<file path="config.mk">
export PLATFORM = asap7
export DESIGN_NAME = modn_counter_sync
export DESIGN_NICKNAME = d
export VERILOG_FILES = /design/src/rtl/modn_counter_sync.sv
export SDC_FILE = /design/constraint.sdc
export NUM_CORES = 1
export LEC_CHECK = 0
export BUFFER_PORTS_ARGS = -buffer_cell BUFx2_ASAP7_75t_R
export CAP_MARGIN = 20
export CELL_PAD_IN_SITES_DETAIL_PLACEMENT = 1
export CELL_PAD_IN_SITES_GLOBAL_PLACEMENT = 1
export CORE_MARGIN = 1.2
export CORE_UTILIZATION = 35
export CORNER = WC
export DETAILED_ROUTE_END_ITERATION = 6
export PLACE_DENSITY = 0.75
export SLEW_MARGIN = 20
export SYNTH_ARGS = -nofsm -noshare
export SYNTH_HDL_FRONTEND = slang
export SYNTH_SLANG_ARGS = --single-unit
</file>
<file path="constraint.sdc">
# times in ps, capacitances in fF
create_clock -name clk -period 289 [get_ports clk]
set_input_delay 57.8 -clock clk [delete_from_list [all_inputs] [get_ports clk]]
set_output_delay 57.8 -clock clk [all_outputs]
set_load 2 [all_outputs]
</file>
<file path="src/rtl/modn_counter_sync.sv">
// Parametrised synchronous modulo-N counter with start/stop control,
// up/down counting, clamped parallel load, one-shot or free-run mode,
// a combinational terminal-count flag and a registered wrap pulse.
// Count range is 0..MODULUS-1; q never leaves that range.
module modn_counter_sync #(
    parameter int WIDTH   = 4,
    parameter int MODULUS = 6
) (
    input  logic             clk,
    input  logic             nrst,
    input  logic             start,
    input  logic             stop,
    input  logic             en,
    input  logic             up,
    input  logic             oneshot,
    input  logic             load,
    input  logic [WIDTH-1:0] d,
    output logic [WIDTH-1:0] q,
    output logic             busy,
    output logic             tc,
    output logic             wrap
);

    // Reject a modulus the count register cannot represent.
    if (WIDTH < 1 || MODULUS < 2 || MODULUS > (2 ** WIDTH)) begin : g_bad_modulus
        $error("modn_counter_sync: MODULUS must satisfy 2 <= MODULUS <= 2**WIDTH");
    end

    localparam logic [WIDTH-1:0] MAX_VAL = WIDTH'(MODULUS - 1);
    localparam logic [WIDTH-1:0] ZERO    = '0;
    localparam logic [WIDTH-1:0] ONE     = WIDTH'(1);

    typedef enum logic {
        IDLE = 1'b0,
        RUN  = 1'b1
    } state_t;

    state_t           state;
    state_t           state_next;
    logic [WIDTH-1:0] q_next;
    logic             at_term;
    logic             count_step;
    logic             wrap_evt;

    // busy is the state itself, so the FSM state is always observable.
    assign busy = (state == RUN);

    // Terminal value depends on direction: top when counting up, zero when down.
    assign at_term = up ? (q == MAX_VAL) : (q == ZERO);

    // A stop edge holds q, so counting is suppressed while stop is asserted.
    assign count_step = busy & en & ~load & ~stop;
    assign wrap_evt   = count_step & at_term;

    // Cascade output: high in the cycle before the wrap edge.
    assign tc = busy & en & ~load & at_term;

    // Next-state and next-count logic; load overrides counting, state is independent of load.
    always_comb begin
        state_next = state;
        q_next     = q;

        case (state)
            IDLE: begin
                if (start && !stop) begin
                    state_next = RUN;
                end
            end
            RUN: begin
                if (stop) begin
                    state_next = IDLE;
                end else if (oneshot && wrap_evt) begin
                    state_next = IDLE;
                end
            end
            default: state_next = IDLE;
        endcase

        if (load) begin
            q_next = (d > MAX_VAL) ? MAX_VAL : d;
        end else if (count_step) begin
            if (up) begin
                q_next = (q == MAX_VAL) ? ZERO : (q + ONE);
            end else begin
                q_next = (q == ZERO) ? MAX_VAL : (q - ONE);
            end
        end
    end

    // State, count and wrap-pulse registers with asynchronous clear.
    always_ff @(posedge clk or negedge nrst) begin
        if (!nrst) begin
            state <= IDLE;
            q     <= '0;
            wrap  <= 1'b0;
        end else begin
            state <= state_next;
            q     <= q_next;
            wrap  <= wrap_evt;
        end
    end

endmodule

</file>
<file path="asap7_excerpts/config.mk">
# Some lines of asap7/config.mk
# The design's config.mk overrides what is set with ?=.
export DONT_USE_CELLS          = *x1p*_ASAP7* *xp*_ASAP7*
export DONT_USE_CELLS          += SDF* ICG*
export PLACE_DENSITY ?= 0.60
export MIN_ROUTING_LAYER       ?= M2
export MIN_CLK_ROUTING_LAYER   ?= M4
export MAX_ROUTING_LAYER       ?= M7
</file>
<file path="asap7_excerpts/tech.lef">
# Some lines of asap7/lef/asap7_tech_1x_201209.lef
LAYER M2
  TYPE ROUTING ;
  DIRECTION HORIZONTAL ;
  WIDTH 0.018 ;
  PITCH 0.045 0.036 ;
END M2
LAYER M3
  TYPE ROUTING ;
  DIRECTION VERTICAL ;
  PITCH 0.036 ;
  WIDTH 0.018 ;
END M3
LAYER M4
  TYPE ROUTING ;
  DIRECTION HORIZONTAL ;
  PITCH 0.048 ;
  WIDTH 0.024 ;
END M4
LAYER M5
  TYPE ROUTING ;
  DIRECTION VERTICAL ;
  PITCH 0.048 ;
  WIDTH 0.024 ;
END M5
LAYER M6
  TYPE ROUTING ;
  DIRECTION HORIZONTAL ;
  PITCH 0.064 ;
  WIDTH 0.032 ;
END M6
LAYER M7
  TYPE ROUTING ;
  DIRECTION VERTICAL ;
  PITCH 0.064 ;
  WIDTH 0.032 ;
  TYPE ROUTING ;
  DIRECTION VERTICAL ;
END M7
# Some lines of asap7/lef/asap7sc7p5t_28_R_1x_220121a.lef
SITE asap7sc7p5t
  CLASS CORE ;
  SIZE 0.054 BY 0.270 ;
END asap7sc7p5t
</file>
<file path="asap7_excerpts/setRC.tcl">
# Some lines of asap7/setRC.tcl
# kohm/um and fF/um, for estimates until the routed wires are extracted.
set_layer_rc -layer M2 -resistance 4.62311E-02 -capacitance 1.84542E-01
set_layer_rc -layer M3 -resistance 3.63251E-02 -capacitance 1.53955E-01
set_layer_rc -layer M4 -resistance 2.03083E-02 -capacitance 1.89434E-01
set_layer_rc -layer M5 -resistance 1.93005E-02 -capacitance 1.71593E-01
set_layer_rc -layer M6 -resistance 1.18619E-02 -capacitance 1.76146E-01
set_layer_rc -layer M7 -resistance 1.25311E-02 -capacitance 1.47030E-01
set_wire_rc -signal -resistance 3.23151E-02 -capacitance 1.73323E-01
set_wire_rc -clock -resistance 5.13971E-02 -capacitance 1.44549E-01
</file>
<file path="asap7_excerpts/cells.lib">
/* An excerpt, not the whole library; the values are those that the flow read. It holds, for a
   selection of cell families, the type with the most instances after synthesis of run 1. It also
   covers part of the worst setup path after synthesis of run 1. Some of that path's arcs have their
   delay table, in full. All files have the units and conditions of the first. Everything else is
   left out. */
/* asap7/lib/NLDM/asap7sc7p5t_AO_RVT_SS_nldm_211120.lib.gz */
library (asap7sc7p5t_AO_RVT_SS_nldm_211120) {
  delay_model : table_lookup;
  capacitive_load_unit (1,ff);
  leakage_power_unit : "1pW";
  time_unit : "1ps";
  voltage_unit : "1V";
  nom_temperature : 100;
  nom_voltage : 0.63;
  operating_conditions (PVT_0P63V_100C) {
    process : 1;
    temperature : 100;
    voltage : 0.63;
  }
  cell (AO21x1_ASAP7_75t_R) {
    area : 0.08748;
    leakage_power () {
      value : 1595.57;
    }
    pin (Y) {
      direction : output;
      function : "(A1 * A2) + (B)";
    }
    pin (A1) {
      direction : input;
      capacitance : 0.514506;
      rise_capacitance : 0.514506;
      fall_capacitance : 0.50706;
    }
    pin (A2) {
      direction : input;
      capacitance : 0.528252;
      rise_capacitance : 0.528014;
      fall_capacitance : 0.528252;
    }
    pin (B) {
      direction : input;
      capacitance : 0.529141;
      rise_capacitance : 0.525341;
      fall_capacitance : 0.529141;
    }
  }
}
/* asap7/lib/NLDM/asap7sc7p5t_INVBUF_RVT_SS_nldm_220122.lib.gz */
library (asap7sc7p5t_INVBUF_RVT_SS_nldm_211120) {
  lu_table_template (delay_template_7x7_x1) {
    variable_1 : input_net_transition;
    variable_2 : total_output_net_capacitance;
  }
  cell (BUFx6f_ASAP7_75t_R) {
    area : 0.1458;
    leakage_power () {
      value : 5657.71;
    }
    pin (Y) {
      direction : output;
      function : "A";
    }
    pin (A) {
      direction : input;
      capacitance : 1.11924;
      rise_capacitance : 1.11924;
      fall_capacitance : 1.11802;
    }
  }
  cell (INVx1_ASAP7_75t_R) {
    area : 0.04374;
    leakage_power () {
      value : 707.158;
    }
    pin (Y) {
      direction : output;
      function : "!A";
    }
    pin (A) {
      direction : input;
      capacitance : 0.578766;
      rise_capacitance : 0.578766;
      fall_capacitance : 0.578112;
    }
  }
  cell (INVx3_ASAP7_75t_R) {
    area : 0.0729;
    pin (Y) {
      direction : output;
      function : "!A";
      timing () {
        related_pin : "A";
        timing_sense : negative_unate;
        timing_type : combinational;
        cell_rise (delay_template_7x7_x1) {
          index_1 ("5, 10, 20, 40, 80, 160, 320");
          index_2 ("1.44, 2.88, 5.76, 11.52, 23.04, 46.08, 92.16");
          values ( \
            "7.89883, 11.0951, 17.2875, 29.6614, 54.2702, 103.538, 201.881", \
            "9.6285, 12.7958, 19.0848, 31.4124, 56.0521, 105.197, 203.59", \
            "12.6526, 16.4988, 22.6516, 35.0887, 59.7013, 108.839, 207.188", \
            "16.6741, 22.0196, 30.0672, 42.6919, 67.225, 116.441, 214.339", \
            "21.7425, 29.1648, 40.5314, 56.9898, 82.3563, 130.745, 229.26", \
            "28.1855, 38.4913, 54.226, 77.2966, 110.864, 160.448, 259.1", \
            "36.462, 50.1739, 71.7124, 103.946, 150.707, 218.588, 320.473" \
          );
        }
      }
    }
    pin (A) {
      direction : input;
      capacitance : 1.64217;
      rise_capacitance : 1.64217;
      fall_capacitance : 1.6398;
    }
  }
}
/* asap7/lib/NLDM/asap7sc7p5t_OA_RVT_SS_nldm_211120.lib.gz */
library (asap7sc7p5t_OA_RVT_SS_nldm_211120) {
  lu_table_template (delay_template_7x7_x1) {
    variable_1 : input_net_transition;
    variable_2 : total_output_net_capacitance;
  }
  cell (OA21x2_ASAP7_75t_R) {
    area : 0.10206;
    pin (Y) {
      direction : output;
      function : "(A1 * B) + (A2 * B)";
      timing () {
        related_pin : "A2";
        timing_sense : positive_unate;
        timing_type : combinational;
        cell_rise (delay_template_7x7_x1) {
          index_1 ("5, 10, 20, 40, 80, 160, 320");
          index_2 ("1.44, 2.88, 5.76, 11.52, 23.04, 46.08, 92.16");
          values ( \
            "29.5848, 35.3592, 45.4641, 64.3641, 101.466, 175.329, 322.85", \
            "31.1378, 36.9426, 47.0642, 66.0335, 103.02, 176.994, 324.393", \
            "34.4244, 40.1702, 50.2731, 69.1992, 106.305, 180.182, 327.698", \
            "40.7443, 46.4653, 56.5357, 75.4078, 112.544, 186.43, 333.962", \
            "50.5105, 56.3339, 66.6191, 85.5884, 122.577, 196.467, 344.012", \
            "64.0367, 69.9439, 80.5234, 99.415, 136.62, 210.302, 357.714", \
            "82.2653, 89.0499, 99.8085, 118.842, 156.047, 230.186, 377.94" \
          );
        }
      }
    }
    pin (A1) {
      direction : input;
      capacitance : 0.513005;
      rise_capacitance : 0.508331;
      fall_capacitance : 0.513005;
    }
    pin (A2) {
      direction : input;
      capacitance : 0.542924;
      rise_capacitance : 0.542924;
      fall_capacitance : 0.542145;
    }
    pin (B) {
      direction : input;
      capacitance : 0.531608;
      rise_capacitance : 0.531608;
      fall_capacitance : 0.525547;
    }
  }
  cell (OAI21x1_ASAP7_75t_R) {
    area : 0.11664;
    leakage_power () {
      value : 1909.21;
    }
    pin (Y) {
      direction : output;
      function : "(!A1 * !A2) + (!B)";
    }
    pin (A1) {
      direction : input;
      capacitance : 1.02824;
      rise_capacitance : 1.02824;
      fall_capacitance : 1.01848;
    }
    pin (A2) {
      direction : input;
      capacitance : 0.874367;
      rise_capacitance : 0.874367;
      fall_capacitance : 0.872499;
    }
    pin (B) {
      direction : input;
      capacitance : 1.16756;
      rise_capacitance : 1.16664;
      fall_capacitance : 1.16756;
    }
  }
}
/* asap7/lib/NLDM/asap7sc7p5t_SEQ_RVT_SS_nldm_220123.lib */
library (asap7sc7p5t_SEQ_RVT_SS_nldm_220123) {
  cell (DFFASRHQNx1_ASAP7_75t_R) {
    area : 0.37908;
    leakage_power () {
      value : 4004.39;
    }
    pin (QN) {
      direction : output;
      function : "IQN";
    }
    pin (CLK) {
      direction : input;
      capacitance : 0.433982;
      rise_capacitance : 0.433982;
      fall_capacitance : 0.433396;
    }
    pin (D) {
      direction : input;
      capacitance : 0.527811;
      rise_capacitance : 0.527811;
      fall_capacitance : 0.521693;
    }
    pin (RESETN) {
      direction : input;
      capacitance : 0.704025;
      rise_capacitance : 0.704025;
      fall_capacitance : 0.701066;
    }
    pin (SETN) {
      direction : input;
      capacitance : 1.02641;
      rise_capacitance : 1.02641;
      fall_capacitance : 1.0259;
    }
    ff (IQN,IQNN) {
      clear : "!SETN";
      clocked_on : "CLK";
      next_state : "!D";
      preset : "!RESETN";
    }
  }
}
</file>
; ---- Word-level counts from Yosys, hierarchy flattened
; Index checks and enable logic that the tools add are counted.
; W data, S select, Z words.
[word_totals]
output_inout_bits = 7
regBits = 6
wordCells = 31
input_bits = 12
[op_classes]
n_reduce_logical = 5
n_bitwise = 8
addsub = 2
order_cmp = 1
n_eq_ne = 1
muxes = 11
[op_table]
columns = operator, n
row1 = $mux W4, 6
row2 = $and A1 B1 Y1, 5
row3 = $add A4 B1 Y4 const B, 1
row4 = $eq A4 B3 Y1 const B, 1
row5 = $gt A4 B3 Y1 const B, 1
row6 = $logic_not A4 Y1, 1
row7 = $mux W1, 4
row8 = $sub A4 B1 Y4 const B, 1
row9 = $not A1 Y1, 3
row10 = $logic_and A1 B1 Y1, 2
row11 = $pmux W1 S2, 1
row12 = $reduce_bool A2 Y1, 1
row13 = $logic_not A1 Y1, 1

; ---- Longest topological paths before layout
; Gate-level depths: netlist of run 1.
[depth]
word_depth = 8
depth_mapped = 6

; ---- Worst setup path after synthesis of run 1
; OpenSTA, ideal clock, no wires.
[synth_timing]
kind = register -> register
from = register q[2]
to = register wrap
stages_incl_launch_ff = 6
synth_period_minus_slack_ps = 316.6
required_ps = 255.2
setup_time_ps = 33.8
arrival_time_ps = 282.9
setup_slack_ps = -27.6
n_path_buf = 1
path_cell_list = DFFASRHQNx1 -> INVx3 -> AND3x1 -> OA21x2 -> BUFx6f -> AND2x2
[synth_between]
elab_chain_cells = 3
[synth_rtl]
columns = item, line
row1 = "start, declared", 18  ; output logic [WIDTH-1:0] q,
row2 = "start signal, assigned", 98  ; q <= q_next;
row3 = $eq A4 B3 Y1 / $logic_not A4 Y1 (equally long branches), 49  ; assign at_term = up ? (q == MAX_VAL) : (q == ZERO);
row4 = $mux W1 *, 49
row5 = $and A1 B1 Y1 *, 53  ; assign wrap_evt = count_step & at_term;
row6 = named net wrap_evt, 43  ; logic wrap_evt;
row7 = "end signal, assigned", 99  ; wrap <= wrap_evt;
row8 = "end, declared", 21  ; output logic wrap
; The timed path passes the listed nets; every way through them passes the cells marked *.
; A chain may end at the register's enable or synchronous reset.

; ---- Final worst setup path of run 1
[layout_timing]
from = register state (netlist: busy)
to = output port tc
[layout_between]
elab_chain_cells = 3
[layout_rtl]
columns = item, line
row1 = "start, declared", 38  ; state_t state;
row2 = "start signal, assigned", 97  ; state <= state_next;
row3 = $and A1 B1 Y1 (3 in a row), 56  ; assign tc = busy & en & ~load & at_term;
row4 = "end, declared", 20  ; output logic tc,
; Every way passes these cells.

; ---- Cells and area after synthesis of run 1, for the excerpt's cell types
[synth_cell_usage]
columns = cell_type, n, total_area_um2
row1 = DFFASRHQNx1, 6, 2.274
row2 = OAI21x1, 5, 0.583
row3 = INVx1, 5, 0.219
row4 = BUFx6f, 4, 0.583
row5 = OA21x2, 3, 0.306
row6 = AO21x1, 3, 0.262
row7 = INVx3, 2, 0.146
row8 = types not in the excerpt (21), 30, 3.485
row9 = all cells, 58, 7.859

; ---- Slew, load and delay along the worst setup path after synthesis of run 1
; OpenSTA, ideal clock, no wires.
[synth_path_start]
kind = register -> register
launch_clk_at_ps = 0.0
[synth_path_arcs]
columns = cell_type, pins, edges, input_slew_ps, load_cap_fF, arc_delay_ps, out_arrival_ps
row1 = DFFASRHQNx1, CLK->QN, rise->fall, 0.0, 6.05, 124.3, 124.3
row2 = INVx3, A->Y, fall->rise, 89.6, 3.58, 33.2, 157.5
row3 = AND3x1, C->Y, rise->rise, 40.7, 0.54, 39.9, 197.4
row4 = OA21x2, A2->Y, rise->rise, 18.1, 1.12, 32.5, 229.9
row5 = BUFx6f, A->Y, rise->rise, 17.1, 3.30, 25.6, 255.5
row6 = AND2x2, B->Y, rise->rise, 14.3, 0.53, 27.4, 282.9
[synth_capture]
arrival_time_ps = 282.9
required_ps = 255.2
setup_slack_ps = -27.6

==> results of run 1 <==
worst register-to-register path: cells and delay by family, from the launching register on:
kind / cells / stage delay [ps]
compound gates: 3 / 88
simple gates: 1 / 49
flops: 1 / 91
buf+inv: 2 / 73
through the flow:
step,TNS (ps),cells,area (µm²),power [W]
4_1_cts,-308,134,12.3,0.0000606
6_report,-319,138,12.9,0.0000638
2_1_floorplan,-92.7,63,8.14,0.0000321
3_3_place_gp,-63.8,120,10.6,0.0000389
3_5_place_dp,-75.6,120,10.6,0.0000391
5_1_grt,-420,138,12.9,0.0000669
cells by family (layout without fill, tap and decap cells):
family                    count (synthesis)  count (layout)  synth area share [%]
AOI/OAI and AO/OA                        19              19                  30.1
xor gates and xnor gates                  2               2                  4.27
buffers and inverters                    14              57                  16.9
DFF                                       6               6                  28.9
other                                     1               6                 0.557
and+or+nand+nor                          16              16                  19.3
worst paths after layout:
kind                            cells after the start  start  slack (ps)  endpoint
worst min register to register                      3   busy         146      busy
min in group asynchronous                           2   nrst          23      q[1]
max in group asynchronous                           2   nrst         251      q[0]
worst min-delay path                                2   stop          20      busy
worst max register to register                      6   q[0]         -40      q[2]
worst max-delay path                                4   busy         -65        tc
Yosys cell counts (3+ instances only):
cell         n  area share [%]
INVx1        5             2.8
BUFx6f       4             7.4
OA21x2       3             3.9
NOR2x1       3             3.3
AO21x1       3             3.3
DFFASRHQNx1  6              29
OR3x1        3             3.3
OAI21x1      5             7.4
layer usage:
metal  up-vias  global-route usage [%]  wire length [µm]
M7           -                       0                 0
M6           0                       0                 0
M5           0                    2.54                15
M4          14                    1.98                20
M3          61                    12.4               117
M2         412                    10.2                78
M1         289                       -                 -
flip-flops by register name, summed over array words and instances (netlist names):
register and count:
q 4, busy 1, wrap 1
timing repair:
action	4_1_cts	5_1_grt
hold endpoints to repair	3	0
setup buffers	11	5
resized for setup	25	10
hold buffers	1	0
endpoints found under the setup margin	12	12
pin swaps	9	7
report_power, final:
group	total (W)	switching [W]	internal, W
registers	0.0000157	0.000000799	0.0000149
logic	0.0000331	0.0000141	0.0000188
clock network	0.0000149	0.00000673	0.00000817
total	0.0000638	0.0000217	0.0000419
cell type report:
| class | count | area [µm²] | share of cell area (%) |
|---|---|---|---|
| timing repair buffer | 45 | 4.30 | 33.2 |
| tie | 6 | 0.262 | 2.03 |
| multi-input combinational | 37 | 4.39 | 33.9 |
| tap | 32 | 0.933 | 7.21 |
| sequential | 6 | 2.27 | 17.6 |
| clock buffer | 3 | 0.219 | 1.69 |
| inverter | 9 | 0.569 | 4.39 |
==> metrics.md, run 1 <==
| Metric | Value |
|---|---|
| Status | complete, but fails checks |
| Failing checks | negative setup slack |
| Most frequent cells in the layout | BUFx2, BUFx6f, DFFASRHQNx1, TIEHIx1 |
| Routed WL per cell | 1.68 µm |
| Crit Path Max Fanout | 2 |
| CP cell instances | NOR2x1 -> AND4x1 -> OA21x2 -> BUFx6f |
| Main synth FF type | DFFASRHQNx1 |
| Fmax | between 2 and 3 GHz |
| Hold Crit Class | in -> reg |
| Final Max Slew Viols | 0 |
| Final antenna-violating net count | 0 |
| Sequential area share after synthesis | around 29% |
| DRC Markers | 0 |
| Delay-heaviest family, CP | flip-flops |
| Worst slack, placed | -16.2 ps |
| Count of final setup violators | 10 |
| DRT iter0 DRCs | 32 |
| Worst hold slack | 20.3 ps |
| Critical path class | reg -> out |
| Number of port buffers | 18 |
| DR vias/cell | 5.62 |
| CP peak stage delay | 99 ps |
| Skew final | 2.48 ps |
| Sink Count | 6 |
| Cts bufs inserted | 3 |
| CP Launch Type | flop |
| VDD IR max | 1.48 mV |
| CTS tree | built |
| Max-slew headroom | 81.5% |
| Post-DP HPWL | 148 µm |
| First-pass GRT wire length | around 350 µm |
| Final worst slack | -65.0 ps |
| Most common cell after layout, fill and taps aside | BUFx2 |
| Post-layout min period | 354 ps |
| Slowest cell on the critical path | DFFASRHQNx1 |
| Final nets | 120 |
| Fill cell count | roughly 170 |
| Final hold violation count | 0 |
| Die Span X | 7.14 µm |
| Top-Level Pins | 19 |
| CORE AREA | 20.1 µm² |
| Setup crit end kind | output pin |
| Clock slew at reported path FFs | between 15 and 20 ps |
| Clock root cell | BUFx2 |
| Initial core utilization | about two fifths |
| H-tree levels | 1 |
| Netlist Area Pre-Place | 7.86 µm² |
| Worst slew pin tran | 59.1 ps |
| Worst EP required | 231 ps |
| Mean Syn Cell Area | 0.136 µm² |
| Total Routed Length | about 230 µm |
| DR vias | 776 |
| DIE AREA | between 50 and 60 µm² |
| Clock tree buffer depth | 2 |
| DRT Pass-1 Iters | 4 |
| Ant diodes | 0 |
| Final worst-path cycle share | 122% |
| Share of cells above drive strength 1 | between 60% and 70% |
| Unique masters post-synth | 28 |
| Leak pwr | 176 nW |
| Core Util, Final | 64.5% |
| Gate count after technology mapping | 58 |
| Worst path bufs/invs | 1 |
| RSZ-0062 raised after global routing | yes |
| Synth warnings | 1 |
| Pin count of the biggest net entering global routing | 10 |
| Area growth from synthesis to layout | 64.7% |
| Pwr dens | about 4900 nW/µm² |
| Worst EP arrival | between 200 and 300 ps |
| GRT Residual Overflow | 0 |
| GRT Total Usage | 5.60% |
| Vias in the first global route | between 700 and 800 |
| Worst-skew pair later-pin latency | 53 ps |
| Max-cap viol count | 0 |
| Register bit total from synthesis | 6 |
| Die outline height | ~7.1 µm |
| Ys async rst share | 100% |
| Row cnt | 16 |
| Routability cong. | 0.497 |
Note: power is estimated with default switching activity, not from simulation.
==> run 2: changes to the inputs <==
ABC_AREA = 1   (was default)
CORE_UTILIZATION = 36   (was 35)
PLACE_DENSITY = 0.76   (was 0.75)
==> run 2 against run 1 <==
The run still ends with negative setup slack unresolved. Flip-flop and latch count did not move. Synthesized cell count rose by 29%. Via count is 4.5% higher.
==> metrics.md, run 2 <==
| Metric | Value |
|---|---|
| Status | complete, but fails checks |
| Failing checks | negative setup slack |
| Ys async rst share | 100% (unchanged) |
| Pin count of the biggest net entering global routing | 9 (-1) |
| NetSw | 0.0000278 W (+28%) |
| Register bit total from synthesis | 6 (unchanged) |
| Clk pwr share | 20.1% (-3.3 points) |
| Area growth from synthesis to layout | 62.2% |
| Largest register FFs | 4 (unchanged) |
| Worst EP required | 231 ps (about the same) |
| Worst slew pin tran | 77.1 ps (+18.0 ps) |
| Share of cells above drive strength 1 | 52.3% (-12 points) |
| GRT Total Usage | 4.82% (-0.78 points) |
| Fmax | 2.77 GHz (-2.0%) |
| Die outline height | 7.50 µm (+5.1%) |
| DRT iter0 DRCs | 13 (-59%) |
| Number of port buffers | 18 (unchanged) |
| Final hold violation count | 0 (unchanged) |
| Max-slew headroom | 75.9% (-5.6 points) |
| Comb pwr share | 57.9% (+5.9 points) |
| Final Max Slew Viols | 0 (unchanged) |
| Ant diodes | 0 (unchanged) |
| Critical path class | reg -> out |
| Unique masters post-synth | 23 (-18%) |
| Max-cap viol count | 0 (unchanged) |
| Leak pwr | 190 nW (+8.3%) |
| Clock tree buffer depth | 2 (unchanged) |
| RSZ-0062 raised after global routing | yes |
| Routability cong. | 0.479 (-3.6%) |
| Worst EP arrival | 303 ps (+7 ps) |
| Main synth FF type | DFFASRHQNx1 |
| Count of final setup violators | 11 (+1) |
| DRC Markers | 0 (unchanged) |
| Final antenna-violating net count | 0 (unchanged) |
| Crit path from | q[2] |
| Post-synth top area cell | DFFASRHQNx1 |
| Synth warnings | 1 (unchanged) |
| Setup TNS | -476 ps (-157 ps) |
| Most frequent cells in the layout | BUFx2, INVx1, OAI21x1, BUFx6f, BUFx3 |
| Net Sw Frac | 38.2% (+4.2 points) |
| Top-Level Pins | 19 (unchanged) |
| Biggest register | q |
| Sink Count | 6 (unchanged) |
| Die Span X | 7.50 µm (+5.1%) |
| Netlist Area Pre-Place | 9.36 µm² (+19%) |
| First-pass GRT wire length | 347 µm (unchanged) |
| Mean Syn Cell Area | 0.125 µm² (-7.9%) |
| Final worst slack | -72.1 ps (-7.09 ps) |
| Final nets | 144 (+20%) |
| DR vias | 811 (+4.5%) |
| Worst r2r src | q[2] |
| Hold Crit Class | in -> reg |
| DR vias/cell | 4.89 (-13%) |
| Worst-skew pair later-pin latency | 52 ps (about the same) |
| Vias in the first global route | 827 (+8.2%) |
| VDD IR max | 1.98 mV (+33%) |
| CTS tree | built |
| CORE AREA | 24.4 µm² (+22%) |
| Clock slew at reported path FFs | 19 ps (about the same) |
| Setup crit end kind | output pin |
| Final worst-path cycle share | 125% (+2.5 points) |
| Sequential area share after synthesis | 24.3% (-4.6 points) |
| Cts bufs inserted | 3 (unchanged) |
| DRT Pass-1 Iters | 2 (-2) |
| Overall power | 0.0000727 W (+14%) |
| DIE AREA | 56.2 µm² (+10%) |
| Seq pwr share | 21.9% (-2.8 points) |
| Final instance area | 15.2 µm² (+17%) |
| Post-DP HPWL | 177 µm (+19%) |
| Skew final | 2.42 ps (-0.0623 ps) |
| Row cnt | 18 (+2) |
| Post-layout min period | 361 ps (+7.09 ps) |
| Area fraction of the dominant cell type after synthesis | 24.3% (-4.6 points) |
| Worst slack, placed | -25.5 ps (-9.32 ps) |
| Internal power | 0.0000447 W (+6.7%) |
| Placed insts | 149 (+24%) |
| Fin cells | 166 (+20%) |
| Top cells by area, synth | DFFASRHQNx1, OAI21x1, AOI21x1, NAND3x1, INVx1 |
| Placed inst area | 12.8 µm² (+21%) |
| Total Routed Length | 248 µm (+6.9%) |
| Most common cell after layout, fill and taps aside | BUFx2 |
| CP Launch Type | flop |
| Pwr dens | 4790 nW/µm² (-2.8%) |
| Crit Path Max Fanout | 2 (unchanged) |
| Hold Crit Start | oneshot |
| GRT Residual Overflow | 0 (unchanged) |
| Initial core utilization | 38.3% (-0.82 points) |
| Count leader, synth | INVx1 |
| Routed WL per cell | 1.49 µm (-11%) |
| Clock root cell | BUFx2 |
| H-tree levels | 1 (unchanged) |
| Gate count after technology mapping | 75 (+29%) |
| Commonest cells in the netlist | INVx1, OAI21x1, AOI21x1 |
[run 2: cell types whose count changed in the layout (fill, tap and decap cells not counted), sizes merged, moves of 4 or more]
| cell | before | now |
|---|---|---|
| NAND3 | 0 | 4 |
| BUF | 48 | 54 |
| INV | 9 | 18 |
| NAND2 | 2 | 7 |
| AOI21 | 0 | 8 |
| OAI21 | 5 | 11 |
[run 2: final cells by class]
| cell class | instances | area, µm² |
|---|---|---|
| Clock buffer | 3 | 0.219 |
| Fill cell | 201 | 9.23 |
| Inverter | 18 | 0.977 |
| Multi-Input combinational cell | 46 | 5.54 |
| Sequential cell | 6 | 2.27 |
| Tap cell | 36 | 1.05 |
| Tie cell | 6 | 0.262 |
| Timing Repair Buffer | 51 | 4.86 |
[run 2: layer usage]
layer	part of all wire [%]	vias to the layer above	global-route usage (%)	wire, µm
M1	-	341	-	-
M2	30	425	8.14	74
M3	60	28	11.6	150
M4	2.8	17	0.579	7
M5	6.0	0	2.82	15
M6	0	0	0	0
M7	0	-	0	0
[run 2: metrics by stage]
step                      utilization [%]  hold slack, ps
after floorplan                         -            29.6
after global placement               52.6            56.1
after detailed placement             52.6            56.2
after CTS                            57.9          0.0889
after global routing                 62.2            15.7
final                                62.2            16.0
[run 2: timing repair]
action	4_1_cts	5_1_grt
hold buffers	0	1
resized for setup	21	18
endpoints found under the hold margin	0	3
setup buffers	9	7
endpoints found under the setup margin	11	11
pin swaps	0	6
[run 2: worst max-delay path, cell delays in order, from the launching register on]
cell	delay, ps
DFFASRHQNx1	98
BUFx3	43
AND2x4	30
NAND3x1	25
AOI21x1	21
BUFx3	33
[run 2: final timing paths]
kind / endpoint / slack (ps) / cells past startpoint
max in group asynchronous: q[1] / 250 / 2
hold reg to reg: busy / 144 / 4
setup / recovery: tc / -72 / 5
setup reg to reg: busy / -63 / 8
min in group asynchronous: wrap / 24 / 2
hold / removal: busy / 16 / 2
[run 2: cells by family (layout without fill, tap and decap cells)]
group | after synthesis | count (layout) | synth area share, %
compound gates | 23 | 23 | 29.8
buf+inv | 22 | 72 | 16.7
flops | 6 | 6 | 24.3
other cells | 1 | 6 | 0.467
simple gates | 23 | 23 | 28.8
[run 2: power by group through the flow]
| stage | clock network (W) | registers (W) | logic (W) |
|---|---|---|---|
| finish | 0.0000146 | 0.0000159 | 0.0000421 |
| global route | 0.0000152 | 0.0000160 | 0.0000441 |
| CTS | 0.0000146 | 0.0000158 | 0.0000360 |
| detailed placement | 0 | 0.0000161 | 0.0000324 |
| global placement | 0 | 0.0000160 | 0.0000318 |
| floorplan | 0 | 0.0000159 | 0.0000234 |
==> run 3: changes to the inputs <==
CORE_UTILIZATION = 40   (was 36)
HOLD_SLACK_MARGIN = 2.0   (was default)
PLACE_DENSITY = 0.79   (was 0.76)
SKIP_CTS_REPAIR_TIMING = 1   (was default)
clock period = 401 ps   (was 289 ps; I/O delays follow)
==> run 3 against run 2 <==
The flow now finishes without violations. Register-to-register slack better by 110 ps. Clock skew up 0.59 ps. Sequential power down 25%. Worst setup slack better by 85 ps. Final area down 21%. Die area down 6.9%. Largest power group unchanged.
==> metrics.md, run 3 (same netlist as run 2, synthesis figures left out) <==
| Metric | Value |
|---|---|
| Status | finished clean |
| DIE AREA | 52.4 µm² (-6.9%) |
| Clock tree buffer depth | 2 (unchanged) |
| Core Util, Final | 54.7% (-7.4 points) |
| Biggest register | q |
| GRT Total Usage | 4.28% (-0.55 points) |
| Routability cong. | 0.474 (-0.96%) |
| Initial core utilization | 42.9% (+4.6 points) |
| Post-DP HPWL | 147 µm (-17%) |
| Number of port buffers | 18 (unchanged) |
| Die Span X | 7.24 µm (-3.5%) |
| Ant diodes | 0 (unchanged) |
| Fin cells | 138 (-17%) |
| CTS tree | built |
| Clock root cell | BUFx2 |
| Hold Crit Class | in -> async |
| GRT Residual Overflow | 0 (unchanged) |
| Placed insts | 131 (-12%) |
| Worst-skew pair later-pin latency | 51 ps (about the same) |
| CP Launch Type | flop |
| Most frequent cells in the layout | BUFx2, INVx1, OAI21x1 |
| H-tree levels | 1 (unchanged) |
| Skew final | 3.01 ps (+0.587 ps) |
| Final Max Slew Viols | 0 (unchanged) |
| Final hold violation count | 0 (unchanged) |
| Crit Path Max Fanout | 3 (+1) |
| Setup crit end kind | output pin |
| Die outline height | 7.24 µm (-3.5%) |
| Critical path class | reg -> out |
| R2R Setup Slk | 49 ps (+112 ps) |
| Setup TNS | 0 ps (+476 ps) |
| RR Endpoint | q[2] |
| Worst EP required | 321 ps (+90 ps) |
| Pwr dens | 3440 nW/µm² (-28%) |
| Max-cap viol count | 0 (unchanged) |
| Vias in the first global route | 751 (-9.2%) |
| Top-Level Pins | 19 (unchanged) |
| Leak pwr | 116 nW (-39%) |
| R2R cell count | 7 (-1) |
| Sink Count | 6 (unchanged) |
| DRC Markers | 0 (unchanged) |
| Largest register FFs | 4 (unchanged) |
| Pin count of the biggest net entering global routing | 9 (unchanged) |
| DR vias | 677 (-17%) |
| Cts bufs inserted | 3 (unchanged) |
| Count of final setup violators | 0 (-11) |
| Final nets | 118 (-18%) |
| DR vias/cell | 4.91 (+0.41%) |
| DRT Pass-1 Iters | 2 (unchanged) |
| Crit path from | q[0] |
| Worst hold slack | 23.5 ps (+7.57 ps) |
| Post-layout min period | between 300 and 400 ps |
| Fmax | 2.57 GHz |
| VDD IR max | 1.28 mV (-35%) |
| Max-slew headroom | 73.0% (-2.9 points) |
| Worst slew pin tran | 86.4 ps (+9.35 ps) |
| Routed WL per cell | 1.17 µm (-21%) |
| First-pass GRT wire length | 281 µm (-19%) |
| Final worst-path cycle share | 96.9% |
| Worst r2r src | q[0] |
| Final antenna-violating net count | 0 (unchanged) |
| Worst EP arrival | 308 ps (+5 ps) |
| Most common cell after layout, fill and taps aside | BUFx2 |
| Clock slew at reported path FFs | 19 ps (about the same) |
| DRT iter0 DRCs | 9 (-4) |
| Total Routed Length | 162 µm (-35%) |
| CORE AREA | 21.8 µm² (-11%) |
| Share of cells above drive strength 1 | 38.5% (-14 points) |
| Area growth from synthesis to layout | 27.6% |
| Row cnt | 17 (-1) |
==> run 3: cell types whose count changed in the layout (fill, tap and decap cells not counted) <==
cell / delta
BUFx3: -10
NAND2x2: -1
BUFx2: -4
INVx5: -1
NAND2x1: +1
BUFx6f: -11
INVx1: +1
INVx4: -1
BUFx12f: -1
INVx2: +1
==> run 3: routing by layer <==
metal  track usage, %  up-vias  wire length (µm)
M7                  0        -                 0
M6                  0        0                 0
M5               3.42        0                14
M4              0.731       13                 7
M3               8.59       27                80
M2               8.27      348                59
M1                  -      289                 -
==> run 3: worst max path at each step <==
stage	end	slack, ps	cells past startpoint
5_1_grt	tc	-1	5
6_report	tc	13	5
4_1_cts	tc	-2	5
3_5_place_dp	q[2]	50	7
3_3_place_gp	q[2]	52	7
2_1_floorplan	tc	92	5
==> run 3: metrics by stage <==
step                instance area (µm²)  total power [W]  setup slack (ps)
finish                             11.9        0.0000411              12.6
global route                       11.9        0.0000432             -1.12
CTS                                11.6        0.0000411             -2.03
detailed placement                 11.4        0.0000308              49.9
global placement                   11.4        0.0000306              52.5
floorplan                          9.58        0.0000284              92.3
==> run 3: area by class of cell <==
class	instances	area [µm²]
fill	182	9.87
multi-input combinational	46	5.48
sequential	6	2.27
timing repair buffer	25	1.82
tap	34	0.991
inverter	18	0.889
tie	6	0.262
clock buffer	3	0.219
==> run 3: worst max-delay path, stage by stage, from the launching register on <==
cell and delay (ps):
DFFASRHQNx1 120, NAND2x2 36, INVx3 18, NAND3x1 21, AOI21x1 24, BUFx2 39
==> run 3: where the power goes <==
part | total (W) | internal (W) | switching, W | leakage [nW]
logic | 0.0000188 | 0.00000752 | 0.0000112 | 101
registers | 0.0000120 | 0.0000107 | 0.00000123 | 13.0
clock network | 0.0000104 | 0.00000589 | 0.00000448 | 2.83
